===== src/rtl/min_sum_pkg.sv =====
`default_nettype none
// ============================================================================
//  Module   : min_sum_pkg
//  Purpose  : Shared constants for the min-sum check-node datapath: the
//             default magnitude width and the width of a lane index.
//  Ports    : none (package)
//  Revision : 1.0 - initial release
// ============================================================================
package min_sum_pkg;

  // Default unsigned magnitude width of every tree input and of min1/min2.
  localparam int W_DEFAULT = 5;

  // Index width: eight lanes need three bits.
  localparam int IDX_W = 3;

  // Number of lanes folded by the tree.
  localparam int N_LANES = 8;

endpackage : min_sum_pkg
`default_nettype wire


===== src/rtl/min_sum_cs_node.sv =====
`default_nettype none
// ============================================================================
//  Module   : min_sum_cs_node
//  Purpose  : Combinational compare-select node. Merges two
//             (min, second, idx) tuples into one. The "a" operand is the
//             lower-index (left) side and wins when the two mins are equal,
//             which makes the whole tree resolve ties toward the lowest lane.
//  Ports    : i_a_min/i_a_sec/i_a_idx - left tuple
//             i_b_min/i_b_sec/i_b_idx - right tuple
//             o_min/o_sec/o_idx       - merged tuple
//  Revision : 1.0 - initial release
// ============================================================================
module min_sum_cs_node
  import min_sum_pkg::*;
#(
  parameter int W = W_DEFAULT
) (
  input  wire logic [W-1:0]     i_a_min,
  input  wire logic [W-1:0]     i_a_sec,
  input  wire logic [IDX_W-1:0] i_a_idx,
  input  wire logic [W-1:0]     i_b_min,
  input  wire logic [W-1:0]     i_b_sec,
  input  wire logic [IDX_W-1:0] i_b_idx,
  output logic      [W-1:0]     o_min,
  output logic      [W-1:0]     o_sec,
  output logic      [IDX_W-1:0] o_idx
);

  logic         w_b_wins;
  logic [W-1:0] w_loser_min;
  logic [W-1:0] w_winner_sec;

  // Strict compare: equal mins keep the left operand.
  assign w_b_wins = (i_b_min < i_a_min);

  always_comb begin
    o_min        = i_a_min;
    o_idx        = i_a_idx;
    w_winner_sec = i_a_sec;
    w_loser_min  = i_b_min;
    if (w_b_wins) begin
      o_min        = i_b_min;
      o_idx        = i_b_idx;
      w_winner_sec = i_b_sec;
      w_loser_min  = i_a_min;
    end
    // The runner-up is either the loser's best or the winner's own runner-up.
    o_sec = (w_loser_min < w_winner_sec) ? w_loser_min : w_winner_sec;
  end

endmodule : min_sum_cs_node
`default_nettype wire


===== src/rtl/min_sum_tree_8.sv =====
`default_nettype none
// ============================================================================
//  Module   : min_sum_tree_8
//  Purpose  : Finds the smallest and second smallest of eight unsigned
//             magnitudes plus the lane index of the smallest, using a
//             3-level combinational compare-select tree followed by a single
//             output register stage (latency 1, throughput 1/cycle).
//  Ports    : clk        - clock, rising edge
//             rst_n      - asynchronous active-low reset
//             in_valid   - qualifies x0..x7 this cycle
//             x0..x7     - input magnitudes, x0 is lane 0
//             min1       - smallest input
//             min2       - second smallest input (duplicates counted)
//             min1_index - lane of min1, lowest lane on ties
//             out_valid  - in_valid delayed by one cycle
//  Revision : 1.0 - initial release
// ============================================================================
module min_sum_tree_8
  import min_sum_pkg::*;
#(
  parameter int W = W_DEFAULT
) (
  input  wire logic             clk,
  input  wire logic             rst_n,
  input  wire logic             in_valid,
  input  wire logic [W-1:0]     x0,
  input  wire logic [W-1:0]     x1,
  input  wire logic [W-1:0]     x2,
  input  wire logic [W-1:0]     x3,
  input  wire logic [W-1:0]     x4,
  input  wire logic [W-1:0]     x5,
  input  wire logic [W-1:0]     x6,
  input  wire logic [W-1:0]     x7,
  output logic      [W-1:0]     min1,
  output logic      [W-1:0]     min2,
  output logic      [IDX_W-1:0] min1_index,
  output logic                  out_valid
);

  logic [W-1:0]     w_x      [N_LANES];

  logic [W-1:0]     w_l1_min [4];
  logic [W-1:0]     w_l1_sec [4];
  logic [IDX_W-1:0] w_l1_idx [4];

  logic [W-1:0]     w_l2_min [2];
  logic [W-1:0]     w_l2_sec [2];
  logic [IDX_W-1:0] w_l2_idx [2];

  logic [W-1:0]     w_root_min;
  logic [W-1:0]     w_root_sec;
  logic [IDX_W-1:0] w_root_idx;

  logic [W-1:0]     min1_d,       min1_q;
  logic [W-1:0]     min2_d,       min2_q;
  logic [IDX_W-1:0] min1_index_d, min1_index_q;
  logic             out_valid_d,  out_valid_q;

  assign w_x[0] = x0;
  assign w_x[1] = x1;
  assign w_x[2] = x2;
  assign w_x[3] = x3;
  assign w_x[4] = x4;
  assign w_x[5] = x5;
  assign w_x[6] = x6;
  assign w_x[7] = x7;

  // Level 1: each raw input is a tuple whose "second" is its partner input,
  // so the merged second of a pair is simply the pair's larger value.
  generate
    for (genvar i = 0; i < 4; i++) begin : g_level1
      min_sum_cs_node #(.W(W)) u_node (
        .i_a_min (w_x[2*i]),
        .i_a_sec (w_x[2*i+1]),
        .i_a_idx (IDX_W'(2*i)),
        .i_b_min (w_x[2*i+1]),
        .i_b_sec (w_x[2*i]),
        .i_b_idx (IDX_W'(2*i+1)),
        .o_min   (w_l1_min[i]),
        .o_sec   (w_l1_sec[i]),
        .o_idx   (w_l1_idx[i])
      );
    end : g_level1

    for (genvar j = 0; j < 2; j++) begin : g_level2
      min_sum_cs_node #(.W(W)) u_node (
        .i_a_min (w_l1_min[2*j]),
        .i_a_sec (w_l1_sec[2*j]),
        .i_a_idx (w_l1_idx[2*j]),
        .i_b_min (w_l1_min[2*j+1]),
        .i_b_sec (w_l1_sec[2*j+1]),
        .i_b_idx (w_l1_idx[2*j+1]),
        .o_min   (w_l2_min[j]),
        .o_sec   (w_l2_sec[j]),
        .o_idx   (w_l2_idx[j])
      );
    end : g_level2
  endgenerate

  min_sum_cs_node #(.W(W)) u_root (
    .i_a_min (w_l2_min[0]),
    .i_a_sec (w_l2_sec[0]),
    .i_a_idx (w_l2_idx[0]),
    .i_b_min (w_l2_min[1]),
    .i_b_sec (w_l2_sec[1]),
    .i_b_idx (w_l2_idx[1]),
    .o_min   (w_root_min),
    .o_sec   (w_root_sec),
    .o_idx   (w_root_idx)
  );

  // Results are captured only for qualified input sets and held otherwise.
  always_comb begin
    min1_d       = min1_q;
    min2_d       = min2_q;
    min1_index_d = min1_index_q;
    out_valid_d  = in_valid;
    if (in_valid) begin
      min1_d       = w_root_min;
      min2_d       = w_root_sec;
      min1_index_d = w_root_idx;
    end
  end

  always_ff @(posedge clk or negedge rst_n) begin
    if (!rst_n) begin
      min1_q       <= '0;
      min2_q       <= '0;
      min1_index_q <= '0;
      out_valid_q  <= 1'b0;
    end else begin
      min1_q       <= min1_d;
      min2_q       <= min2_d;
      min1_index_q <= min1_index_d;
      out_valid_q  <= out_valid_d;
    end
  end

  assign min1       = min1_q;
  assign min2       = min2_q;
  assign min1_index = min1_index_q;
  assign out_valid  = out_valid_q;

endmodule : min_sum_tree_8
`default_nettype wire


===== config.mk =====
export PLATFORM = ihp-sg13g2
export DESIGN_NAME = min_sum_tree_8
export DESIGN_NICKNAME = d
export VERILOG_FILES = /design/src/rtl/min_sum_pkg.sv /design/src/rtl/min_sum_cs_node.sv /design/src/rtl/min_sum_tree_8.sv
export SDC_FILE = /design/constraint.sdc
export NUM_CORES = 1
export LEC_CHECK = 0
export ABC_AREA = 0
export BUFFER_PORTS_ARGS = -buffer_cell sg13g2_buf_2
export CAP_MARGIN = 10
export CORE_UTILIZATION = 45
export DETAILED_ROUTE_END_ITERATION = 16
export PLACE_DENSITY = 0.66
export SYNTH_ARGS = -nofsm -noshare
export SYNTH_HDL_FRONTEND = slang
export SYNTH_SLANG_ARGS = --single-unit

===== constraint.sdc =====
create_clock -name clk -period 4.2 [get_ports clk]
set_clock_uncertainty 0.15 [all_clocks]
set_input_delay 1.26 -clock clk [delete_from_list [all_inputs] [get_ports clk]]
set_output_delay 1.26 -clock clk [all_outputs]
set_load 0.01 [all_outputs]

==> results.py, run 1 <==
metrics = {
    "setup_path": {
        "r2r_end": "min1[1]$_DFFE_PN0P_",
        "crit_fanout": 4,
        "crit_end": "min2[3]$_DFFE_PN0P_",
        "cp-start-kind": "input pin",
        "crit_start": "x5[1]",
        "rr_startpoint": "min1[1]$_DFFE_PN0P_",
        "rr_worst_depth": 2,
        "worstSetupPathType": "input pin to register",
        "required_ns": 4.11,
        "cp-end-kind": "register",
        "r2r_setup_slack_ns": 3.61,
        "arrival_ns": 4.30,
    },
    "drt": {
        "finalWirelength_microns": 14500,
        "antenna_left": 0,
        "dr_wl_metal3_microns": 6180,
        "wire_per_inst_microns": 21.4,
        "drc": 0,
        "wl_metal4_microns": 927,
        "drt_iter0_drc": 296,
        "wl_metal2_microns": 7390,
        "via_per_inst": 6.05,
        "vias": 4113,
        "dr.pass1.iters": 5,
    },
    "layout": {
        "diodes": 0,
        "final_area_sq_mm": 0.00724,
        "fillerInstances": 668,
        "synthToLayoutAreaGrowth_pct": 35.9,
        "drive_gt1_frac": 0.141,
        "layout.nets": 725,
    },
    "sta": {
        "fin_ws_ns": -0.194,
        "drv_fanout": 0,
        "tightest_slew_ns": 0.238,
        "finalCriticalPeriod_ns": 4.39,
        "finalHoldViolCount": 0,
        "timing.max_slew.rel_slack": 0.905,
        "timing.fmax_ghz": 0.228,
        "setup_viol": 4,
        "rsz0062_at_grt": "true",
        "finalCritPeriodShare": 1.05,
        "drv_slew": 0,
    },
    "place": {
        "hpwlAfterDp_microns": 11800,
        "dp_slack_ns": -0.340,
        "placed_cell_area_sq_mm": 0.00672,
        "portBuffers": 56,
        "place_congestion": 0.503,
    },
    "global_routing": {
        "grt_pass1_vias": 4001,
        "grt_pass1_wl_microns": 23400,
        "grt_remaining_overflow": 0,
        "antenna_found_initial": 0,
        "grt_max_degree": 9,
        "grtUsageTotal": 0.0943,
    },
    "outcome": {
        "status": "finished with violations",
        "violations": "negative setup slack",
    },
    "power_and_ir_drop": {
        "leakagePower_uw": 0.300,
        "sw_frac_of_total": 0.381,
        "peakVddDrop_mv": 4.49,
        "p_switching_uw": 402,
        "p_seq_frac": 0.245,
        "p_int_uw": 653,
        "power.combinational.fraction": 0.707,
        "p_per_area_mw_per_mm2": 146,
        "clockPowerShare": 0.048,
    },
    "cts": {
        "cts_inserted_buffers": 3,
        "cts-root-buf": "buf_4",
        "clk_path_buf_depth": 2,
        "path_clk_slew_ns": 0.05,
        "worstSkewPairLatency_ns": 0.17,
        "cts_max_level": 1,
        "cts_tree": "done",
        "clkSinkCount": 14,
    },
    "floorplan": {
        "tap_cells": 0,
        "fp.dieH_microns": 144,
        "die_width_microns": 144,
        "pin_count": 57,
        "rows": 28,
        "initial_core_util": 0.464,
        "core_area_sq_mm": 0.0115,
        "dieArea_sq_mm": 0.0207,
    },
    "synth": {
        "synth_cell_type_count": 33,
        "mappedNetlistNets": 480,
        "ys.flop_type": "dfrbpq_1",
        "syn_area_per_cell_sq_um": 12.2,
        "yosysMostFrequentCell": "o21ai_1",
        "yosysWarnings": 1,
        "netlist_instances": 437,
        "synth_top_area_share": 0.146,
        "synth_area_leaders": "mux2_1 15%, dfrbpq_1 13%, o21ai_1 8.0%",
        "yosysSeqAreaShare": 0.129,
        "synth_top_cell_by_area": "mux2_1",
        "synth_common_cells": "47 x o21ai_1, 45 x nor2_1, 43 x mux2_1, 42 x nand2_1, 33 x a21oi_1",
        "synth-seq-cells": 14,
        "synth_area_sq_mm": 0.00533,
    },
    "flow_run": {
        "cap_violations": 0,
    },
    "worst_hold_path": {
        "holdCritPathClass": "register to register",
    },
}
[worst min-delay path by stage]
| stage | startpoint | endpoint | slack [ns] | cells past startpoint |
|---|---|---|---|---|
| 3_5_place_dp | min2[4]$_DFFE_PN0P_ | min2[4]$_DFFE_PN0P_ | 0.13 | 2 |
| 2_1_floorplan | min2[4]$_DFFE_PN0P_ | min2[4]$_DFFE_PN0P_ | 0.14 | 2 |
| 5_1_grt | min1_index[1]$_DFFE_PN0P_ | min1_index[1]$_DFFE_PN0P_ | 0.16 | 2 |
| 3_3_place_gp | min2[4]$_DFFE_PN0P_ | min2[4]$_DFFE_PN0P_ | 0.13 | 2 |
| 4_1_cts | min2[4]$_DFFE_PN0P_ | min2[4]$_DFFE_PN0P_ | 0.15 | 2 |
| 6_report | min2[4]$_DFFE_PN0P_ | min2[4]$_DFFE_PN0P_ | 0.15 | 2 |
[placed cells by master (no fill, tap or decap)]
| cell | Yosys | final |
|---|---|---|
| or3_1 | 4 | 4 |
| a22oi_1 | 16 | 16 |
| o21ai_1 | 47 | 47 |
| nand4_1 | 4 | 4 |
| or2_1 | 3 | 2 |
| and3_1 | 1 | 1 |
| nor3_2 | 1 | 3 |
| or2_2 | 0 | 1 |
| mux2_2 | 4 | 4 |
| nor2_1 | 45 | 43 |
| a21oi_1 | 33 | 33 |
| buf_2 | 9 | 69 |
| inv_4 | 0 | 1 |
| a221oi_1 | 23 | 23 |
| buf_8 | 3 | 4 |
| and2_2 | 0 | 1 |
| nor2_2 | 1 | 3 |
| mux4_1 | 9 | 9 |
| nor2b_1 | 14 | 14 |
| dfrbpq_1 | 14 | 14 |
| nor3_1 | 11 | 9 |
| nand3b_1 | 8 | 8 |
| nor4_1 | 2 | 2 |
| inv_2 | 3 | 2 |
| a21o_1 | 11 | 11 |
| buf_4 | 9 | 3 |
| nand2_1 | 42 | 42 |
| mux2_1 | 43 | 43 |
| a21oi_2 | 2 | 2 |
| buf_1 | 9 | 196 |
| and2_1 | 10 | 9 |
| or4_1 | 6 | 6 |
| nand3_1 | 5 | 5 |
| nand2_2 | 2 | 2 |
| nand2b_1 | 13 | 13 |
| inv_1 | 30 | 30 |
| buf_16 | 0 | 1 |
[registers in the layout, indices dropped and copies added, names as in the netlist]
| signal | flops |
|---|---|
| min1 | 5 |
| out_valid | 1 |
| min1_index | 3 |
| min2 | 5 |
[kinds of logic (layout without fill, tap and decap cells)]
group	after synthesis	in the layout	share of synthesized area
flip-flops	14	14	0.129
multiplexers	56	56	0.226
AO/OA/AOI/OAI	132	132	0.263
AND/OR/NAND/NOR	172	172	0.283
buffers and inverters	63	306	0.100
[layer usage]
layer,up-vias,part of all wire,global-route usage
Metal1,2092,-,-
Metal2,1834,0.51,0.239
Metal3,185,0.43,0.146
Metal4,2,0.064,0.00271
Metal5,-,0.0013,0
[power groups by stage]
stage	logic [uW]	clock network [uW]	registers, uW
after CTS	723	51.9	260
after global routing	816	54.5	263
after floorplan	472	0	269
after detailed placement	679	0	262
after global placement	665	0	261
final	747	50.7	258
[critical path: stages]
cell	delay, ns
buf_8	0.05
nor2b_1	0.09
a221oi_1	0.04
a221oi_1	0.22
buf_2	0.15
o21ai_1	0.09
buf_1	0.09
a221oi_1	0.20
or3_1	0.14
a21oi_2	0.05
or2_1	0.15
buf_1	0.08
mux2_1	0.15
buf_2	0.09
nor2_2	0.04
or4_1	0.22
a221oi_1	0.20
buf_2	0.14
buf_2	0.08
buf_1	0.06
a221oi_1	0.07
nand3b_1	0.13
o21ai_1	0.06
a22oi_1	0.08
buf_2	0.12
mux2_1	0.13
mux2_1	0.11
[layout make-up]
type	instances	area, sq um	share of cell area
inverters	33	189	0.0261
repair buffers	270	2190	0.302
flip-flops and latches	14	686	0.0947
multi-input cells	360	4140	0.571
clock buffers	3	43.5	0.00601
[stage by stage]
step,instances,util,TNS [ns],power (uW),hold slack [ns]
2_1_floorplan,437,-,-0.0406,741,0.143
3_3_place_gp,629,0.585,-1.05,926,0.131
3_5_place_dp,629,0.585,-1.26,941,0.133
4_1_cts,666,0.621,-0.0257,1030,0.148
5_1_grt,680,0.631,-1.46,1130,0.161
6_report,680,0.631,-0.687,1060,0.146
[timing repair]
| item | in CTS | in global routing |
|---|---|---|
| hold buffers | 0 | 0 |
| hold endpoints to repair | 0 | 0 |
| pin swaps | 27 | 17 |
| setup buffers | 34 | 15 |
| endpoints found under the setup margin | 4 | 6 |
| resized for setup | 17 | 5 |
Note: power is estimated with default switching activity, not from simulation.
==> run 2, diff against run 1 <==
- ABC_AREA: 0 -> 1
- CTS_CLUSTER_SIZE: unset -> 6
- PLACE_DENSITY: 0.66 -> 0.67
==> run 2 against run 1 <==
  * The run now ends clean
  * Synthesized cell count rose by 12%
  * Hold slack got worse by 0.0058 ns
  * Final area fell by 27%
  * Die area fell by 11%
  * Critical path type unchanged
==> results.py, run 2 <==
metrics = {
    "cts": {
        "path_clk_slew_ns": 0.04,
        "worstSkewPairLatency_ns": 0.17,
        "cts_max_level": 1,
        "ctsHoldBuffers": 0,
        "cts-root-buf": "buf_4",
        "clk_path_buf_depth": 2,
        "clkSinkCount": 14,
        "cts_tree": "done",
        "cts_inserted_buffers": 3,
    },
    "flow_run": {
        "cap_violations": 0,
    },
    "global_routing": {
        "grt_max_degree": 9,
        "antenna_found_initial": 0,
        "grt_pass1_wl_microns": 15600,
        "grtUsageTotal": 0.0694,
        "grt_remaining_overflow": 0,
        "grt_pass1_vias": 2953,
    },
    "drt": {
        "drt_iter0_drc": 110,
        "vias": 3142,
        "via_per_inst": 5.43,
        "finalWirelength_microns": 9740,
        "drc": 0,
        "antenna_left": 0,
        "dr.pass1.iters": 4,
        "wire_per_inst_microns": 16.8,
    },
    "place": {
        "dp_slack_ns": 0.0416,
        "placed_cells": 559,
        "placed_cell_area_sq_mm": 0.00507,
        "place_congestion": 0.527,
        "portBuffers": 56,
        "hpwlAfterDp_microns": 8300,
    },
    "synth": {
        "synth_top_area_share": 0.258,
        "yosysMostFrequentCell": "nand2_1",
        "ys.flop_type": "dfrbpq_1",
        "synth_cell_type_count": 22,
        "netlist_instances": 489,
        "synth_area_leaders": "nand2_1 26%, dfrbpq_1 15%, nand3_1 10%",
        "synth_top_cell_by_area": "nand2_1",
        "syn_area_per_cell_sq_um": 9.32,
        "synth_common_cells": "162 x nand2_1, 58 x inv_1, 51 x nand3_1, 50 x nor2_1, 47 x o21ai_1",
        "mappedNetlistNets": 532,
        "yosysWarnings": 1,
        "yosysSeqAreaShare": 0.151,
        "synth_area_sq_mm": 0.00456,
        "synth-seq-cells": 14,
    },
    "sta": {
        "drv_slew": 0,
        "fin_ws_ns": 0.289,
        "tightest_slew_ns": 0.254,
        "finalCriticalPeriod_ns": 3.91,
        "finalCritPeriodShare": 0.931,
        "tns_ns": 0,
        "finalHoldViolCount": 0,
        "timing.fmax_ghz": 0.256,
        "setup_viol": 0,
        "drv_fanout": 0,
        "rsz0062_at_grt": "false",
        "timing.max_slew.rel_slack": 0.899,
    },
    "layout": {
        "synthToLayoutAreaGrowth_pct": 16.0,
        "diodes": 0,
        "final_common_cell": "nand2_1",
        "final_area_sq_mm": 0.00528,
        "fin_cells": 579,
        "drive_gt1_frac": 0.202,
        "layout.nets": 624,
        "mostFrequentLayoutCells": "159 x nand2_1, 63 x buf_2, 57 x inv_1",
    },
    "setup_path": {
        "worstSetupPathType": "input pin to register",
        "cp-end-kind": "register",
        "cp-start-kind": "input pin",
        "crit_top_cell": "nand2_2",
        "crit_fanout": 7,
        "required_ns": 4.11,
        "arrival_ns": 3.82,
        "critPathSlowestCell": "o21ai_1",
        "critPathMaxStageDelay_ns": 0.18,
    },
    "power_and_ir_drop": {
        "peakVddDrop_mv": 2.39,
        "leakagePower_uw": 0.298,
        "power_uw": 879,
        "p_per_area_mw_per_mm2": 166,
    },
    "outcome": {
        "status": "finished, final reports clean",
    },
    "floorplan": {
        "fp.dieH_microns": 136,
        "pin_count": 57,
        "core_area_sq_mm": 0.00986,
        "initial_core_util": 0.462,
        "die_width_microns": 136,
        "dieArea_sq_mm": 0.0184,
        "rows": 26,
        "tap_cells": 0,
    },
    "worst_hold_path": {
        "holdCritPathClass": "register to register",
    },
}
==> run 2: through the flow <==
| step | hold slack (ns) | util |
|---|---|---|
| global placement | 0.129 | 0.514 |
| floorplan | 0.143 | - |
| CTS | 0.146 | 0.518 |
| detailed placement | 0.133 | 0.514 |
| global route | 0.159 | 0.536 |
| finish | 0.140 | 0.536 |
==> run 2: path summary, 6_finish.rpt <==
path	startpoint	endpoint	slack, ns	cells past startpoint
setup / recovery	x7[3]	min2[3]$_DFFE_PN0P_	0.29	32
hold / removal	min1[4]$_DFFE_PN0P_	min1[4]$_DFFE_PN0P_	0.14	2
setup reg to reg	min1[1]$_DFFE_PN0P_	min1[1]$_DFFE_PN0P_	3.62	2
hold reg to reg	min1[4]$_DFFE_PN0P_	min1[4]$_DFFE_PN0P_	0.14	2
max in group asynchronous	rst_n	out_valid$_DFF_PN0_	2.44	2
min in group asynchronous	rst_n	min1[1]$_DFFE_PN0P_	1.17	1
==> run 2: cells by family (layout without fill, tap and decap cells) <==
group / after synthesis / count (layout) / share of synthesized area
AND/OR/NAND/NOR: 314 / 314 / 0.554
buffers and inverters: 85 / 175 / 0.138
AO/OA/AOI/OAI: 75 / 75 / 0.154
flip-flops: 14 / 14 / 0.151
multiplexers: 1 / 1 / 0.00398
==> run 2: repair_timing <==
item,in CTS,in global routing
setup buffers,0,17
setup endpoints to repair,0,4
resized for setup,0,14
==> run 2: per-layer routing <==
metal	part of all wire	track usage	wire, microns
Metal2	0.52	0.170	5050
Metal3	0.45	0.114	4430
Metal4	0.028	0	270
Metal5	0	0	0
==> run 2: area by class of cell <==
type | instances | area [sq um]
inverters | 69 | 408
flip-flops and latches | 14 | 686
multi-input cells | 390 | 3250
fillers | 673 | 4580
repair buffers | 103 | 893
clock buffers | 3 | 43.5
==> run 2: critical path: cells and delay by family <==
kind,cells,cell delay (ns)
AO/OA/AOI/OAI,4,0.62
buffers and inverters,5,0.45
AND/OR/NAND/NOR,23,1.49
==> run 2: report_power, final <==
group	internal [uW]	switching (uW)
clock	26.3	24.1
sequential	242	12.8
combinational	227	348
total	495	385
==> run 3, diff against run 2 <==
- CELL_PAD_IN_SITES_DETAIL_PLACEMENT: unset -> 1
- CELL_PAD_IN_SITES_GLOBAL_PLACEMENT: unset -> 1
- CORE_UTILIZATION: 45 -> 37
- PLACE_DENSITY: 0.67 -> 0.78
- SKIP_CTS_REPAIR_TIMING: unset -> 1
- SKIP_LAST_GASP: unset -> 1
==> run 3 against run 2 <==
  * Register-to-register slack is essentially flat
  * Clock-buffer cell count stayed put
  * Combinational power is 3.5% higher
  * Utilization down 7.6 points
  * First-iteration DRC count is 40% higher
  * Cell count is 1.9% higher
  * Power increased by 2.4%
  * Maximum frequency is 1.3% lower
  * Hold slack improved by 0.0046 ns
  * Via count up 3.0%
  * Sequential power barely moved
  * Critical path type unchanged
  * Largest power group unchanged
==> results.py, run 3 (synthesis gave the netlist of run 2 again) <==
metrics = {
    "setup_path": {
        "crit_top_cell": "nand2_2",
        "crit_fanout": 7,
        "critPathSlowestCell": "a21oi_2",
        "worstSetupPathType": "input pin to register",
        "arrival_ns": 3.87,
        "critPathMaxStageDelay_ns": 0.14,
        "required_ns": 4.11,
        "cp-end-kind": "register",
        "cp-start-kind": "input pin",
    },
    "sta": {
        "setup_viol": 0,
        "drv_fanout": 0,
        "drv_slew": 0,
        "fin_ws_ns": 0.238,
        "timing.max_slew.rel_slack": 0.899,
        "tightest_slew_ns": 0.253,
        "finalHoldViolCount": 0,
        "finalCriticalPeriod_ns": 3.96,
        "tns_ns": 0,
        "finalCritPeriodShare": 0.943,
        "timing.fmax_ghz": 0.252,
    },
    "cts": {
        "worstSkewPairLatency_ns": 0.17,
        "clk_path_buf_depth": 2,
        "cts_max_level": 1,
        "cts-root-buf": "buf_4",
        "path_clk_slew_ns": 0.04,
        "cts_tree": "done",
        "clkSinkCount": 14,
        "cts_inserted_buffers": 3,
    },
    "drt": {
        "dr.pass1.iters": 4,
        "wl_metal2_microns": 6480,
        "vias": 3235,
        "wl_metal4_microns": 350,
        "finalWirelength_microns": 11800,
        "antenna_left": 0,
        "dr_wl_metal3_microns": 4960,
        "via_per_inst": 5.48,
        "wire_per_inst_microns": 20.0,
        "drc": 0,
        "drt_iter0_drc": 154,
    },
    "place": {
        "place_congestion": 0.511,
        "placed_cells": 554,
        "dp_slack_ns": -0.0292,
        "hpwlAfterDp_microns": 9780,
        "portBuffers": 56,
    },
    "power_and_ir_drop": {
        "power.combinational.fraction": 0.659,
        "clockPowerShare": 0.056,
        "p_switching_uw": 401,
        "p_per_area_mw_per_mm2": 168,
        "p_seq_frac": 0.284,
        "p_int_uw": 499,
        "peakVddDrop_mv": 5.34,
        "leakagePower_uw": 0.346,
        "sw_frac_of_total": 0.445,
    },
    "floorplan": {
        "rows": 28,
        "pin_count": 57,
        "die_width_microns": 146,
        "fp.dieH_microns": 146,
        "tap_cells": 0,
        "dieArea_sq_mm": 0.0213,
        "initial_core_util": 0.390,
        "core_area_sq_mm": 0.0117,
    },
    "layout": {
        "layout.nets": 635,
        "fin_cells": 590,
        "drive_gt1_frac": 0.195,
        "mostFrequentLayoutCells": "159 x nand2_1, 61 x buf_2, 57 x inv_1",
        "finish.utilization": 0.459,
        "diodes": 0,
        "synthToLayoutAreaGrowth_pct": 17.8,
        "final_common_cell": "nand2_1",
    },
    "flow_run": {
        "cap_violations": 0,
    },
    "global_routing": {
        "grt_pass1_wl_microns": 17900,
        "grt_pass1_vias": 3133,
        "antenna_found_initial": 0,
        "grtUsageTotal": 0.0688,
        "grt_remaining_overflow": 0,
        "grt_max_degree": 9,
    },
    "worst_hold_path": {
        "holdCritPathClass": "register to register",
    },
    "outcome": {
        "status": "finished, final reports clean",
    },
}
run 3: cell count changes in the layout (fill, tap and decap cells not counted), sizes merged:
cell	before	now
buf	106	117
run 3: layer usage:
layer | vias up | part of all wire | track usage
Metal5 | - | 0 | 0
Metal4 | 0 | 0.030 | 0.00281
Metal3 | 54 | 0.42 | 0.105
Metal2 | 1438 | 0.55 | 0.176
Metal1 | 1743 | - | -
run 3: worst paths after layout:
kind | from | to | slack [ns] | depth (start not counted)
min in group asynchronous | rst_n | min1_index[0]$_DFFE_PN0P_ | 1.18 | 1
worst min-delay path | min1_index[0]$_DFFE_PN0P_ | min1_index[0]$_DFFE_PN0P_ | 0.14 | 2
worst max register to register | min1[4]$_DFFE_PN0P_ | min1[4]$_DFFE_PN0P_ | 3.62 | 2
worst max-delay path | x1[3] | min2[0]$_DFFE_PN0P_ | 0.24 | 36
worst min register to register | min1_index[0]$_DFFE_PN0P_ | min1_index[0]$_DFFE_PN0P_ | 0.14 | 2
max in group asynchronous | rst_n | min2[3]$_DFFE_PN0P_ | 2.47 | 2
run 3: metrics by stage:
stage	power, uW	instance area [sq um]	hold slack [ns]
after global placement	798	5060	0.130
final	901	5370	0.145
after detailed placement	814	5060	0.134
after floorplan	667	4560	0.143
after CTS	866	5100	0.147
after global routing	983	5370	0.171
run 3: area by class of cell:
type	count	area [sq um]
Sequential cell	14	686
Timing Repair Buffer	114	978
Clock buffer	3	43.5
Fill cell	1019	6320
Inverter	69	408
Multi-Input combinational cell	390	3250
run 3: worst max-delay path, delay by kind of cell:
family,cells,cell delay (ns)
compound gates,2,0.24
buf+inv,6,0.54
simple gates,28,1.82
run 3: power groups by stage:
stage / clock network [uW] / logic [uW] / registers, uW
final: 50.6 / 594 / 256
after global routing: 56.1 / 666 / 261
after CTS: 51.9 / 557 / 257
after detailed placement: 0 / 555 / 259
after global placement: 0 / 541 / 257
after floorplan: 0 / 401 / 266
